**config.mk**
```make
export PLATFORM = asap7
export DESIGN_NAME = hex_scan_serial
export DESIGN_NICKNAME = d
export VERILOG_FILES = /design/src/rtl/hex_scan_pkg.sv /design/src/rtl/shift_out_engine.sv /design/src/rtl/hex_scan_serial.sv
export SDC_FILE = /design/constraint.sdc
export NUM_CORES = 1
export LEC_CHECK = 0
export ABC_AREA = 1
export BUFFER_PORTS_ARGS = -buffer_cell BUFx2_ASAP7_75t_R
export CORE_ASPECT_RATIO = 1.1
export CORE_MARGIN = 1.2
export CORE_UTILIZATION = 45
export CORNER = WC
export DETAILED_ROUTE_END_ITERATION = 8
export GPL_ROUTABILITY_DRIVEN = 1
export GPL_TIMING_DRIVEN = 0
export SLEW_MARGIN = 0
export SYNTH_ARGS = -nofsm -noshare
export SYNTH_HDL_FRONTEND = slang
export SYNTH_HIERARCHICAL = 1
export SYNTH_MINIMUM_KEEP_SIZE = 0
export SYNTH_SLANG_ARGS = --single-unit
```
**constraint.sdc**
```tcl
# times in ps, capacitances in fF
create_clock -name i_clk -period 1780 [get_ports i_clk]
set_input_delay 89 -clock i_clk [delete_from_list [all_inputs] [get_ports i_clk]]
set_output_delay 89 -clock i_clk [all_outputs]
set_load 2 [all_outputs]
```
**src/rtl/hex_scan_pkg.sv**
```systemverilog
// Shared types for the hex scanner: serializer FSM states and the 7-segment decode.
package hex_scan_pkg;

    typedef enum logic [1:0] {
        ST_IDLE     = 2'd0,
        ST_SHIFT_LO = 2'd1,
        ST_SHIFT_HI = 2'd2,
        ST_LATCH    = 2'd3
    } state_t;

    localparam logic [6:0] SEG_OFF = 7'h00;

    // Active-high {g,f,e,d,c,b,a} pattern for a hex nibble.
    function automatic logic [6:0] seg_decode(input logic [3:0] nib);
        logic [6:0] seg;
        case (nib)
            4'h0: seg = 7'h3F;
            4'h1: seg = 7'h06;
            4'h2: seg = 7'h5B;
            4'h3: seg = 7'h4F;
            4'h4: seg = 7'h66;
            4'h5: seg = 7'h6D;
            4'h6: seg = 7'h7D;
            4'h7: seg = 7'h07;
            4'h8: seg = 7'h7F;
            4'h9: seg = 7'h6F;
            4'hA: seg = 7'h77;
            4'hB: seg = 7'h7C;
            4'hC: seg = 7'h39;
            4'hD: seg = 7'h5E;
            4'hE: seg = 7'h79;
            default: seg = 7'h71;
        endcase
        return seg;
    endfunction

endpackage

```
**src/rtl/shift_out_engine.sv**
```systemverilog
// W-bit MSB-first 74HC595 serializer: word taken on i_start in IDLE, st_cp rises 2*W*SCLK_DIV cycles later.
// No backpressure: i_start is ignored unless o_idle; o_done pulses once the latch pulse ends.
module shift_out_engine
    import hex_scan_pkg::*;
#(
    parameter int W        = 16,
    parameter int SCLK_DIV = 2
) (
    input  logic         i_clk,
    input  logic         i_reset,
    input  logic         i_start,
    input  logic [W-1:0] i_word,
    output logic         o_idle,
    output logic         o_done,
    output logic         o_sh_cp,
    output logic         o_st_cp,
    output logic         o_ds
);

    localparam int DIVW = (SCLK_DIV > 1) ? $clog2(SCLK_DIV) : 1;
    localparam int BITW = (W > 1) ? $clog2(W) : 1;
    localparam logic [DIVW-1:0] DIV_LAST = DIVW'(SCLK_DIV - 1);

    state_t          r_state;
    logic [W-1:0]    r_word;
    logic [BITW-1:0] r_bit;
    logic [DIVW-1:0] r_div;
    logic            r_sh_cp;
    logic            r_st_cp;
    logic            r_ds;
    logic            r_done;

    logic            w_div_end;
    logic [BITW-1:0] w_bit_nxt;

    assign w_div_end = (r_div == DIV_LAST);
    assign w_bit_nxt = r_bit - 1'b1;

    // ds only changes on entry to SHIFT_LO, so it is stable across every sh_cp rise.
    always_ff @(posedge i_clk or posedge i_reset) begin
        if (i_reset) begin
            r_state <= ST_IDLE;
            r_word  <= '0;
            r_bit   <= '0;
            r_div   <= '0;
            r_sh_cp <= 1'b0;
            r_st_cp <= 1'b0;
            r_ds    <= 1'b0;
            r_done  <= 1'b0;
        end else begin
            r_done <= 1'b0;
            case (r_state)
                ST_IDLE: begin
                    if (i_start) begin
                        r_word  <= i_word;
                        r_bit   <= BITW'(W - 1);
                        r_ds    <= i_word[W-1];
                        r_sh_cp <= 1'b0;
                        r_div   <= '0;
                        r_state <= ST_SHIFT_LO;
                    end
                end
                ST_SHIFT_LO: begin
                    if (w_div_end) begin
                        r_div   <= '0;
                        r_sh_cp <= 1'b1;
                        r_state <= ST_SHIFT_HI;
                    end else begin
                        r_div <= r_div + 1'b1;
                    end
                end
                ST_SHIFT_HI: begin
                    if (w_div_end) begin
                        r_div   <= '0;
                        r_sh_cp <= 1'b0;
                        if (r_bit == '0) begin
                            r_st_cp <= 1'b1;
                            r_state <= ST_LATCH;
                        end else begin
                            r_bit   <= w_bit_nxt;
                            r_ds    <= r_word[w_bit_nxt];
                            r_state <= ST_SHIFT_LO;
                        end
                    end else begin
                        r_div <= r_div + 1'b1;
                    end
                end
                ST_LATCH: begin
                    if (w_div_end) begin
                        r_div   <= '0;
                        r_st_cp <= 1'b0;
                        r_done  <= 1'b1;
                        r_state <= ST_IDLE;
                    end else begin
                        r_div <= r_div + 1'b1;
                    end
                end
                default: r_state <= ST_IDLE;
            endcase
        end
    end

    assign o_idle  = (r_state == ST_IDLE);
    assign o_done  = r_done;
    assign o_sh_cp = r_sh_cp;
    assign o_st_cp = r_st_cp;
    assign o_ds    = r_ds;

endmodule

```
**src/rtl/hex_scan_serial.sv**
```systemverilog
// Multiplexed 7-seg scanner driving a 595 chain; one digit per scan tick, st_cp 2*W*SCLK_DIV+1 cycles after tick.
// Loads are staged and applied only at frame start (load_ack); optional HEX_SCAN_LEADING_ZERO_BLANK_EN blanks leading zeros.
module hex_scan_serial
    import hex_scan_pkg::*;
#(
    parameter int DIGITS         = 8,
    parameter int CLK_FREQ_HZ    = 50_000_000,
    parameter int SCAN_HZ        = 1000,
    parameter int SCLK_DIV       = 2,
    parameter int SEG_ACTIVE_LOW = 1,
    parameter int SEL_ACTIVE_LOW = 1
) (
    input  logic                  i_clk,
    input  logic                  i_reset,
    input  logic [4*DIGITS-1:0]   i_disp_data,
    input  logic [DIGITS-1:0]     i_dp_mask,
    input  logic [DIGITS-1:0]     i_digit_en,
    input  logic                  i_load,
    output logic                  o_load_ack,
    output logic                  o_sh_cp,
    output logic                  o_st_cp,
    output logic                  o_ds,
    output logic                  o_frame_done
);

    localparam int W        = 8 + DIGITS;
    localparam int SCAN_DIV = CLK_FREQ_HZ / SCAN_HZ;
    localparam int CNTW     = (SCAN_DIV > 1) ? $clog2(SCAN_DIV) : 1;
    localparam int IDXW     = (DIGITS > 1) ? $clog2(DIGITS) : 1;

    if (!((W * 2 + 2) * SCLK_DIV < SCAN_DIV)) begin : g_scan_too_fast
        $error("hex_scan_serial: one digit transfer does not fit in a scan period");
    end

    logic [CNTW-1:0]       r_scan_cnt;
    logic [4*DIGITS-1:0]   r_stg_data, r_sh_data;
    logic [DIGITS-1:0]     r_stg_dp, r_sh_dp;
    logic [DIGITS-1:0]     r_stg_en, r_sh_en;
    logic                  r_load_pend;
    logic                  r_tick_pend;
    logic [IDXW-1:0]       r_idx;
    logic                  r_load_ack;
    logic                  r_frame_done;

    logic                  w_tick, w_busy, w_start, w_xfer;
    logic                  w_eng_idle, w_eng_done;
    logic [4*DIGITS-1:0]   w_src_data;
    logic [DIGITS-1:0]     w_src_dp, w_src_en;
    logic [3:0]            w_nib;
    logic                  w_show, w_dp, w_hnz;
    logic [6:0]            w_seg;
    logic [DIGITS-1:0]     w_sel;
    logic [W-1:0]          w_word;

    assign w_tick  = (r_scan_cnt == CNTW'(SCAN_DIV - 1));
    // The done cycle still holds the old index, so the engine counts as busy until it advances.
    assign w_busy  = !w_eng_idle || w_eng_done;
    assign w_start = !w_busy && (w_tick || r_tick_pend);
    assign w_xfer  = r_load_pend && !w_busy && (r_idx == '0);

    // A transfer coinciding with a start feeds the new data straight into digit 0.
    assign w_src_data = w_xfer ? r_stg_data : r_sh_data;
    assign w_src_dp   = w_xfer ? r_stg_dp   : r_sh_dp;
    assign w_src_en   = w_xfer ? r_stg_en   : r_sh_en;

    always_comb begin
        w_nib = w_src_data[{r_idx, 2'b00} +: 4];
        w_hnz = 1'b0;
        for (int j = 0; j < DIGITS; j++) begin
            if (j > int'(r_idx) && w_src_en[j] && (w_src_data[4*j +: 4] != 4'h0))
                w_hnz = 1'b1;
        end
`ifdef HEX_SCAN_LEADING_ZERO_BLANK_EN
        w_show = w_src_en[r_idx] && !((r_idx != '0) && (w_nib == 4'h0) && !w_hnz);
`else
        w_show = w_src_en[r_idx];
`endif
        w_dp  = w_src_en[r_idx] && w_src_dp[r_idx];
        w_seg = w_show ? seg_decode(w_nib) : SEG_OFF;
        w_sel = '0;
        if (w_show)
            w_sel[r_idx] = 1'b1;
        w_word = {((SEG_ACTIVE_LOW != 0) ? ~w_dp  : w_dp),
                  ((SEG_ACTIVE_LOW != 0) ? ~w_seg : w_seg),
                  ((SEL_ACTIVE_LOW != 0) ? ~w_sel : w_sel)};
    end

    always_ff @(posedge i_clk or posedge i_reset) begin
        if (i_reset) begin
            r_scan_cnt   <= '0;
            r_stg_data   <= '0;
            r_stg_dp     <= '0;
            r_stg_en     <= '0;
            r_sh_data    <= '0;
            r_sh_dp      <= '0;
            r_sh_en      <= '0;
            r_load_pend  <= 1'b0;
            r_tick_pend  <= 1'b0;
            r_idx        <= '0;
            r_load_ack   <= 1'b0;
            r_frame_done <= 1'b0;
        end else begin
            r_scan_cnt <= w_tick ? '0 : r_scan_cnt + 1'b1;

            if (i_load) begin
                r_stg_data  <= i_disp_data;
                r_stg_dp    <= i_dp_mask;
                r_stg_en    <= i_digit_en;
                r_load_pend <= 1'b1;
            end else if (w_xfer) begin
                r_load_pend <= 1'b0;
            end

            if (w_xfer) begin
                r_sh_data <= r_stg_data;
                r_sh_dp   <= r_stg_dp;
                r_sh_en   <= r_stg_en;
            end
            r_load_ack <= w_xfer;

            // One tick of slack; anything beyond that is dropped.
            r_tick_pend <= w_tick ? (w_busy || r_tick_pend) : (r_tick_pend && !w_start);

            r_frame_done <= 1'b0;
            if (w_eng_done) begin
                r_idx        <= (r_idx == IDXW'(DIGITS - 1)) ? '0 : r_idx + 1'b1;
                r_frame_done <= (r_idx == IDXW'(DIGITS - 1));
            end
        end
    end

    shift_out_engine #(
        .W        (W),
        .SCLK_DIV (SCLK_DIV)
    ) u_shift (
        .i_clk   (i_clk),
        .i_reset (i_reset),
        .i_start (w_start),
        .i_word  (w_word),
        .o_idle  (w_eng_idle),
        .o_done  (w_eng_done),
        .o_sh_cp (o_sh_cp),
        .o_st_cp (o_st_cp),
        .o_ds    (o_ds)
    );

    assign o_load_ack   = r_load_ack;
    assign o_frame_done = r_frame_done;

endmodule

```
==> results of run 1 <==
==> sequential cells by signal (all words and copies together), names as in the netlist, 4 cells and up <==
name / flops
r_stg_data: 32
u_shift/r_bit: 4
r_sh_data: 32
r_sh_dp: 8
r_scan_cnt: 16
u_shift/r_word: 16
r_stg_dp: 8
r_sh_en: 8
r_stg_en: 8
==> cell usage in the layout, fill, tap and decap left out, types with 5 or more instances in the layout <==
| cell type | Yosys | routed |
|---|---|---|
| NOR2x1 | 119 | 119 |
| OA21x2 | 8 | 8 |
| AO21x1 | 105 | 105 |
| DFFASRHQNx1 | 146 | 146 |
| BUFx3 | 16 | 16 |
| AND3x1 | 8 | 8 |
| INVx1 | 98 | 96 |
| OAI21x1 | 81 | 81 |
| NAND2x2 | 6 | 6 |
| BUFx6f | 5 | 5 |
| NAND2x1 | 82 | 82 |
| BUFx10 | 0 | 18 |
| AND2x2 | 10 | 10 |
| NOR2x2 | 7 | 7 |
| AOI21x1 | 68 | 68 |
| NOR3x1 | 20 | 20 |
| BUFx2 | 25 | 130 |
| INVx2 | 4 | 5 |
| TIEHIx1 | 2 | 146 |
| XOR2x2 | 13 | 13 |
| NAND3x1 | 21 | 21 |
==> synthesized netlist by cell type (all sizes together), types with 8 or more instances <==
library cell	instances	area share [%]
DFFASRHQN	146	44
NOR2	126	9.1
AO21	105	7.3
INV	103	3.6
NAND2	88	6.4
OAI21	81	7.5
AOI21	68	6.3
BUF	50	3.6
NAND3	23	3.1
NOR3	20	2.5
XOR2	13	1.7
AND2	10	0.69
AND3	8	0.56
OA21	8	0.65
==> critical path, stage by stage (launching register included) <==
cell and delay, ps:
DFFASRHQNx1 118, AND2x2 61, INVx1 28, NOR3x1 56, BUFx3 70, BUFx3 60
AO21x1 40, OAI21x1 24, AOI22x1 29, AOI21x1 53, NOR2x2 42, INVx2 29
OAI21x1 22, NOR2x1 27, AOI21x1 24, OAI21x1 25, NAND2x2 18
==> where the power goes <==
group / internal, uW / switching, uW / leakage [uW]
clock: 39.9 / 29.8 / 0.0961
sequential: 61.4 / 4.05 / 0.320
combinational: 13.1 / 20.2 / 1.05
total: 114 / 54.1 / 1.47
==> kinds of logic (layout without fill, tap and decap cells) <==
logic type,after synthesis,count (layout),synth area share (%)
compound gates,276,276,23.3
xor+xnor,15,15,1.92
fa+ha+maj,1,1,0.104
buf+inv,153,290,7.27
flops,146,146,43.9
other cells,2,146,0.0694
simple gates,287,287,23.4
==> area by class of cell <==
cell class              instances  area (um^2)  share of cell area [%]
well taps                     128         3.73                    2.49
repair buffers                107         8.70                    5.82
tie cells                     146         6.39                    4.27
inverters                     103         4.65                    3.11
multi-input cells             579         61.4                    41.0
flip-flops and latches        146         55.3                    37.0
clock inverters                 7        0.598                   0.399
plain buffers                  50         4.56                    3.05
clock buffers                  23         4.27                    2.85
==> routing by layer <==
metal  up-vias  share of wire, %  track usage [%]
M6           0                 0                0
M2        4779                39             20.7
M1        3247                 -                -
M3         360                53             19.8
M7           -                 0                0
M4          64               5.6             2.00
M5           0               2.2             1.94
==> metrics by stage <==
step	std cells	power [uW]	utilization (%)	setup slack, ps
after floorplan	1024	93.9	-	1107
after global placement	1206	99.2	51.0	901
final	1289	170	54.5	1011
after global routing	1289	176	54.5	976
after detailed placement	1210	99.7	51.5	1020
after CTS	1289	171	54.5	1015
==> worst min-delay path by stage <==
stage | startpoint | end
after floorplan | r_scan_cnt[0] | r_scan_cnt[0]
after global placement | r_scan_cnt[0] | r_scan_cnt[0]
after detailed placement | r_scan_cnt[0] | r_scan_cnt[0]
after CTS | i_reset | u_shift/o_sh_cp
after global routing | i_reset | u_shift/r_state[0]
final | i_reset | u_shift/o_ds
==> impl_metrics.csv, run 1 <==
group,metric,value,unit
route,ant_nets,0,
logic_synthesis,avgSynthCellArea,0.143,um^2
floorplan,num_rows,64,
global_routing,grt_pass1_vias,7925,
route,wirelength,2690,um
floorplan,dieArea,366,um^2
min_path,min_path_type,"in2async",
sta,setup_tns,0,ps
sta,fin_crit,769,ps
worst_setup_path,r2r_start,"u_shift/r_state[1]",
logic_synthesis,synth_warnings,33,
worst_setup_path,rr_worst_depth,16,
logic_synthesis,yosysSeqAreaShare,43.9,%
floorplan,core,274,um^2
worst_setup_path,endpoint,"u_shift/o_ds",
final_layout,design_area,150,um^2
sta,finalSetupViolCount,0,
worst_setup_path,r2r_slack,1011,ps
sta,timing.fmax,1300,MHz
route,routed_via_density,6.56,
logic_synthesis,synth_area,126,um^2
floorplan,initial_utilization,45.9,%
sta,tightest_slew,166,ps
sta,slew_headroom,48.2,%
place,gp_congestion,0.570,
floorplan,die_h,19.9,um
final_layout,finish.net_count,1201,
power_and_ir_drop,power_density,1140,nW/um^2
cts,clkTransAtPathRegs,24,ps
power_and_ir_drop,leakagePower,1.47,uW
global_routing,grt_first_pass_wirelength,4210,um
cts,cts_inserted_buffers,17,
route,wl_per_cell,2.09,um
route,wl_m3,1420,um
logic_synthesis,ys.flop_type,"DFFASRHQNx1",
cts,cts_resized,0,
flow_run,drv_cap,0,
route,first_pass_iters,4,
sta,timing.hold.ws,8.98,ps
final_layout,fillers,1555,
cts,cts_hold_buffers,49,
global_routing,grt_max_degree,33,
logic_synthesis,synthArstFlopShare,100,%
final_layout,syn_to_final_growth,18.8,%
place,place.port_buffers,54,
route,vias,8450,
route,m4_length,151,um
worst_setup_path,worst-path-max-fanout,10,
floorplan,io_pins,56,
worst_setup_path,crit_path_start_kind,"flop",
sta,hold_violations,0,
route,dr.first_iter.drc_count,140,
cts,cts_setup_buffers,0,
logic_synthesis,synth_cells,880,
cts,clockBufferDepth,2,
floorplan,die_width,18.4,um
place,dp_hpwl,1920,um
route,route.layer.m2.wl,1060,um
final_layout,diodes,0,
cts,clk_latency,127,ps
cts,cts_tree,"done",
route,drc,0,
worst_setup_path,critPathKind,"reg2reg",
worst_setup_path,cp.arrival,864,ps
logic_synthesis,synth_seq_cells,146,
sta,fin_crit_sh,43.2,%
place,place_area,141,um^2
global_routing,track_usage,9.17,%
global_routing,overflow,0,
sta,clock_skew,9.51,ps
sta,rsz0062_at_grt,"false",
worst_setup_path,r2r-end,"u_shift/o_ds",
worst_setup_path,endpoint_kind,"flop",
cts,cts_root_buf,"BUFx4",
sta,slew_violations,0,
cts,cts_max_level,4,
worst_setup_path,startpoint,"u_shift/r_state[1]",
cts,clkSinkCount,146,
logic_synthesis,synth_cell_type_count,39,
final_layout,drive_above_1_share,21.4,%
worst_setup_path,cp.required,1874,ps
status,status,"finished clean",
power_and_ir_drop,ir_drop,0.589,mV
Power figures use the tool's default switching activity.
==> inputs of run 2 (changes only) <==
Settings changed: ABC_AREA 1 to 0.
Clock period 1780 ps to 710 ps, I/O delays scaled along.
==> impl_metrics.csv, run 2 <==
group,metric,value,unit
logic_synthesis,synth_area,107,um^2
logic_synthesis,synth_cells,690,
power_and_ir_drop,power_density,3060,nW/um^2
final_layout,layout.cells.non_filler,1200,
worst_setup_path,crit_path_start_kind,"flop",
final_layout,design_area,139,um^2
power_and_ir_drop,p_switching,128,uW
power_and_ir_drop,clock_power_share,40.6,%
final_layout,mostFrequentLayoutCells,"243 x BUFx2, 146 x DFFASRHQNx1, 146 x TIEHIx1",
cts,clkSinkCount,146,
logic_synthesis,synth_compound_area_share,21.2,%
sta,slew_headroom,50.6,%
worst_setup_path,crit_chain,"INVx1, AND4x1, INVx1, OR5x1, OR5x1, BUFx2, AOI211x1, NAND2x1, BUFx2, NAND2x1, OA21x2",
place,gp_congestion,0.554,
logic_synthesis,synth_seq_cells,146,
floorplan,dieArea,318,um^2
sta,slew_violations,0,
power_and_ir_drop,power_frac_seq,41.0,%
route,routed.top_layer,"M5",
power_and_ir_drop,p_comb_share,18.4,%
sta,hold_violations,0,
worst_setup_path,r2r-end,"u_shift/r_word[2]",
logic_synthesis,synth_top_cell_by_area,"DFFASRHQNx1",
logic_synthesis,synth-adder-area-share,0.245,%
final_layout,finish.net_count,1121,
logic_synthesis,synthArstFlopShare,100,%
sta,setup_ws,43.1,ps
cts,clockBufferDepth,2,
route,wl_m3,1160,um
floorplan,num_rows,59,
floorplan,die_width,17.1,um
logic_synthesis,yosysTopAreaCellShare,51.6,%
route,vias,7648,
logic_synthesis,synthTopCellsByCount,"146 x DFFASRHQNx1, 94 x NAND2x1, 94 x OA21x2",
power_and_ir_drop,leakagePower,1.43,uW
logic_synthesis,ys.flop_type,"DFFASRHQNx1",
worst_setup_path,cp.arrival,758,ps
sta,timing.fmax,1500,MHz
cts,clkTransAtPathRegs,24,ps
min_path,min_path_type,"in2async",
final_layout,final_common_cell,"BUFx2",
logic_synthesis,yosysSeqAreaShare,51.6,%
power_and_ir_drop,p_sw_share,30.3,%
sta,setup_tns,0,ps
logic_synthesis,synth_warnings,33,
flow_run,drv_cap,0,
route,drc,0,
route,route.layer.m2.wl,840,um
logic_synthesis,synth_comb_area_leader,"compound AO/OA/AOI/OAI gates",
worst_setup_path,cpMaxStageDelayCell,"DFFASRHQNx1",
worst_setup_path,r2r_slack,43,ps
sta,fin_crit,667,ps
final_layout,diodes,0,
logic_synthesis,synth_xor_area_share,2.09,%
cts,cts_root_buf,"BUFx4",
global_routing,grt_first_pass_wirelength,3560,um
place,place_ws,-23.5,ps
route,dr.first_iter.drc_count,179,
sta,finalSetupViolCount,0,
status,status,"finished clean",
logic_synthesis,yosys-top-cells-area,"DFFASRHQNx1 52%, OA21x2 8.9%, NAND2x1 7.7%",
power_and_ir_drop,p_int,295,uW
floorplan,io_pins,56,
final_layout,fillers,1301,
final_layout,syn_to_final_growth,29.5,%
route,first_pass_iters,3,
place,dp_hpwl,1610,um
sta,rsz0062_at_grt,"false",
route,m4_length,123,um
worst_setup_path,critPathMaxStageDelay,107,ps
route,wl_per_cell,1.81,um
worst_setup_path,r2r_start,"r_scan_cnt[14]",
route,wirelength,2170,um
floorplan,core,233,um^2
floorplan,die_h,18.6,um
logic_synthesis,synth_most_common_cell,"DFFASRHQNx1",
global_routing,grt_max_degree,34,
global_routing,grt_pass1_vias,7353,
route,ant_nets,0,
power_and_ir_drop,p_total,425,uW
sta,tightest_slew,158,ps
global_routing,track_usage,8.48,%
sta,clock_skew,10.3,ps
worst_setup_path,cp.required,801,ps
sta,fin_crit_sh,93.9,%
worst_setup_path,critPathKind,"reg2reg",
cts,cts_inserted_buffers,17,
place,place_area,122,um^2
place,place.port_buffers,55,
worst_setup_path,endpoint_kind,"flop",
floorplan,initial_utilization,46.0,%
place,dp_cells,1012,
worst_setup_path,worst-path-max-fanout,10,
final_layout,top_regs,"r_sh_data (32), r_stg_data (32)",
cts,clk_latency,127,ps
power_and_ir_drop,ir_drop,1.64,mV
logic_synthesis,yosys.area_share.simple,19.5,%
worst_setup_path,rr_worst_depth,11,
global_routing,overflow,0,
final_layout,drive_above_1_share,43.8,%
route,routed_via_density,6.37,
logic_synthesis,avgSynthCellArea,0.156,um^2
cts,cts_max_level,4,
cts,cts_tree,"done",
logic_synthesis,synth_cell_type_count,38,
==> run 2: changes by cell type after synthesis, moves of 25 or more <==
cell | before | now
OA21x2 | 8 | 94
NOR2x1 | 119 | 13
AND2x2 | 10 | 41
OAI21x1 | 81 | 11
OR3x1 | 4 | 29
AOI21x1 | 68 | 34
AO21x1 | 105 | 26
INVx1 | 98 | 56
==> run 2: worst max path at each step <==
stage                             startpoint                 to  cells after the start
after floorplan           u_shift/r_state[0]  u_shift/r_word[8]                     12
after global placement               i_reset     r_stg_data[23]                      2
after CTS                 u_shift/r_state[1]       u_shift/o_ds                     13
after global routing          r_scan_cnt[14]  u_shift/r_word[0]                     11
final                         r_scan_cnt[14]  u_shift/r_word[2]                     11
after detailed placement  u_shift/r_state[0]  u_shift/r_word[8]                     12
==> run 2: cells by family after synthesis <==
family	Yosys count
DFF	146
and+or+nand+nor	227
buffers and inverters	96
xor gates and xnor gates	14
adders and majority gates	2
other	2
AOI/OAI and AO/OA	203
==> run 2: what timing repair did <==
action	in CTS	in global routing
hold buffers	151	0
setup buffers	4	2
hold endpoints to repair	112	0
resized for setup	1	0
endpoints found under the setup margin	6	1
==> run 2: area by class of cell <==
type	count	area (um^2)	area share, %
buffer	37	3.02	2.17
clock buffer	18	3.54	2.55
clock inverter	13	1.50	1.08
inverter	59	2.70	1.94
multi-input combinational	446	46.2	33.3
sequential	146	55.3	39.8
tap	118	3.44	2.48
tie	146	6.39	4.59
timing repair buffer	217	16.8	12.1
==> run 2: layer usage <==
layer	vias to the layer above	track usage [%]
M2	4352	18.8
M6	0	0
M5	0	1.96
M1	2953	-
M7	-	0
M3	299	18.4
M4	44	2.04
==> run 2: power groups by stage <==
stage	Combinational, uW	Clock (uW)	Sequential (uW)
2_1_floorplan	52.1	0	176
3_3_place_gp	61.2	0	179
3_5_place_dp	64.0	0	178
4_1_cts	77.6	174	174
5_1_grt	82.5	181	175
6_report	78.0	172	174
==> run 2: worst max-delay path: cells and delay by family (launching register included) <==
family,cells,cell delay [ps]
buf+inv,4,156
flops,1,107
simple gates,5,266
compound gates,2,102
==> run 2: per-stage QoR <==
stage / hold slack [ps] / utilization, %
after CTS: 16.5 / 59.6
after global placement: 75.1 / 51.9
final: 15.8 / 59.6
after detailed placement: 69.5 / 52.5
after global routing: 11.7 / 59.6
after floorplan: 42.1 / -
==> inputs of run 3 (changes only) <==
Settings changed: CTS_BUF_LIST set to BUFx16f_ASAP7_75t_R.
==> impl_metrics.csv, run 3 (synthesis results as in run 2) <==
group,metric,value,unit
status,status,"finished clean",
floorplan,num_rows,59,
global_routing,grt_max_degree,34,
worst_setup_path,cp.required,780,ps
power_and_ir_drop,leakagePower,1.38,uW
global_routing,m4_usage,1.96,%
route,routed_via_density,6.59,
power_and_ir_drop,p_comb_share,14.5,%
worst_setup_path,startpoint,"u_shift/r_state[1]",
sta,finalSetupViolCount,0,
cts,clkSinkCount,146,
global_routing,gr-usage-m3,17.1,%
final_layout,diodes,0,
final_layout,finish.net_count,1020,
power_and_ir_drop,p_switching,135,uW
worst_setup_path,cpMaxStageDelayCell,"DFFASRHQNx1",
floorplan,die_width,17.1,um
floorplan,io_pins,56,
place,place_ws,-23.5,ps
final_layout,multi_input_area,46.2,um^2
sta,clock_skew,8.71,ps
power_and_ir_drop,p_int,335,uW
worst_setup_path,critPathKind,"reg2reg",
place,place_area,122,um^2
power_and_ir_drop,p_sw_share,28.6,%
final_layout,final-seq-area,55.3,um^2
sta,slew_violations,0,
place,gp_congestion,0.554,
cts,clkTransAtPathRegs,18,ps
global_routing,grt_first_pass_wirelength,3410,um
worst_setup_path,worst-path-max-fanout,10,
place,dp_hpwl,1610,um
floorplan,dieArea,318,um^2
worst_setup_path,cp.arrival,738,ps
global_routing,track_usage,8.12,%
global_routing,gr-max-usage-layer,"M2",
floorplan,die_h,18.6,um
sta,fin_crit_sh,94.1,%
worst_setup_path,r2r_start,"u_shift/r_state[1]",
power_and_ir_drop,power_frac_seq,37.1,%
sta,slew_headroom,58.5,%
min_path,min_path_type,"in2async",
sta,setup_ws,41.8,ps
sta,fin_crit,668,ps
cts,cts_tree,"done",
power_and_ir_drop,ir_drop,2.18,mV
flow_run,drv_cap,0,
final_layout,fillers,1276,
route,first_pass_iters,4,
route,vias,7240,
route,wirelength,2100,um
final_layout,design_area,134,um^2
power_and_ir_drop,clock_power_share,48.4,%
final_layout,mostFrequentLayoutCells,"146 x DFFASRHQNx1, 146 x TIEHIx1, 142 x BUFx2",
sta,rsz0062_at_grt,"false",
power_and_ir_drop,power_density,3530,nW/um^2
place,place.port_buffers,55,
worst_setup_path,crit_path_start_kind,"flop",
cts,cts_max_level,4,
global_routing,grt_pass1_vias,6916,
floorplan,initial_utilization,46.0,%
cts,cts_inserted_buffers,17,
route,wl_per_cell,1.91,um
worst_setup_path,crit_chain,"BUFx3, NAND2x1, INVx3, INVx2, OR4x1, BUFx6f, AO21x1, OA211x2, OR3x1, OA31x2, AO221x1, AO21x1, OA21x2",
sta,timing.fmax,1500,MHz
global_routing,grt.m2_usage,18.7,%
floorplan,core,233,um^2
worst_setup_path,endpoint_kind,"flop",
sta,hold_violations,0,
route,ant_nets,0,
route,drc,0,
worst_setup_path,critPathMaxStageDelay,81,ps
worst_setup_path,cp_common_cell,"AO21x1",
final_layout,syn_to_final_growth,24.5,%
sta,setup_tns,0,ps
global_routing,overflow,0,
route,dr.first_iter.drc_count,213,
sta,tightest_slew,133,ps
cts,clockBufferDepth,2,
final_layout,top_regs,"r_sh_data (32), r_stg_data (32)",
cts,clk_latency,84,ps
final_layout,drive_above_1_share,38.0,%
cts,cts_root_buf,"BUFx16f",
run 3: cell types whose count changed in the layout (fill, tap and decap cells not counted), sizes merged:
| cell | previous run | this run |
|---|---|---|
| INV | 71 | 72 |
| BUF | 272 | 170 |
run 3: layer usage:
| metal | routed length [um] | share of wire [%] | vias to the layer above |
|---|---|---|---|
| M7 | 0 | 0 | - |
| M5 | 50 | 2.4 | 0 |
| M2 | 834 | 40 | 4148 |
| M6 | 0 | 0 | 0 |
| M3 | 1090 | 52 | 300 |
| M4 | 121 | 5.8 | 41 |
| M1 | - | - | 2751 |
run 3: metrics by stage:
step / utilization, % / std cells / hold slack (ps) / total power [uW]
finish: 57.3 / 1099 / 2.61 / 471
global route: 57.3 / 1099 / 3.68 / 486
CTS: 57.2 / 1097 / 4.19 / 474
detailed placement: 52.5 / 1012 / 69.5 / 242
global placement: 51.9 / 1007 / 75.1 / 240
floorplan: - / 834 / 42.1 / 229
run 3: worst paths after layout:
check	end	slack [ps]	depth (start not counted)
worst max-delay path	u_shift/o_ds	42	13
worst min-delay path	r_scan_cnt[15]	3	3
worst max register to register	u_shift/o_ds	42	13
worst min register to register	r_sh_en[7]	79	1
max in group asynchronous	r_sh_dp[1]	475	7
min in group i_clk	r_stg_data[13]	11	3
run 3: power by group through the flow:
stage	Clock, uW	Sequential [uW]	Combinational [uW]
after floorplan	0	176	52.1
after global placement	0	179	61.2
after detailed placement	0	178	64.0
after CTS	231	175	68.2
after global routing	238	176	72.2
final	228	175	68.2
run 3: repair_timing:
| action | in CTS | in global routing |
|---|---|---|
| gates resized for setup | 1 | 0 |
| endpoints found under the hold margin | 84 | 0 |
| gates cloned | 0 | 0 |
| endpoints found under the setup margin | 6 | 1 |
| hold buffers | 50 | 0 |
| setup buffers | 4 | 2 |
run 3: area by class of cell:
class / count / share of cell area, %
flip-flops and latches: 146 / 41.4
inverters: 59 / 2.02
repair buffers: 116 / 7.08
plain buffers: 37 / 2.26
clock inverters: 14 / 1.17
tie cells: 146 / 4.78
clock buffers: 17 / 4.08
well taps: 118 / 2.58
multi-input cells: 446 / 34.6
run 3: worst max-delay path: cells and delay by family, from the launching register on:
kind / cells / cell delay, ps
and+or+nand+nor: 3 / 158
AOI/OAI and AO/OA: 6 / 285
DFF: 1 / 81
buffers and inverters: 4 / 127
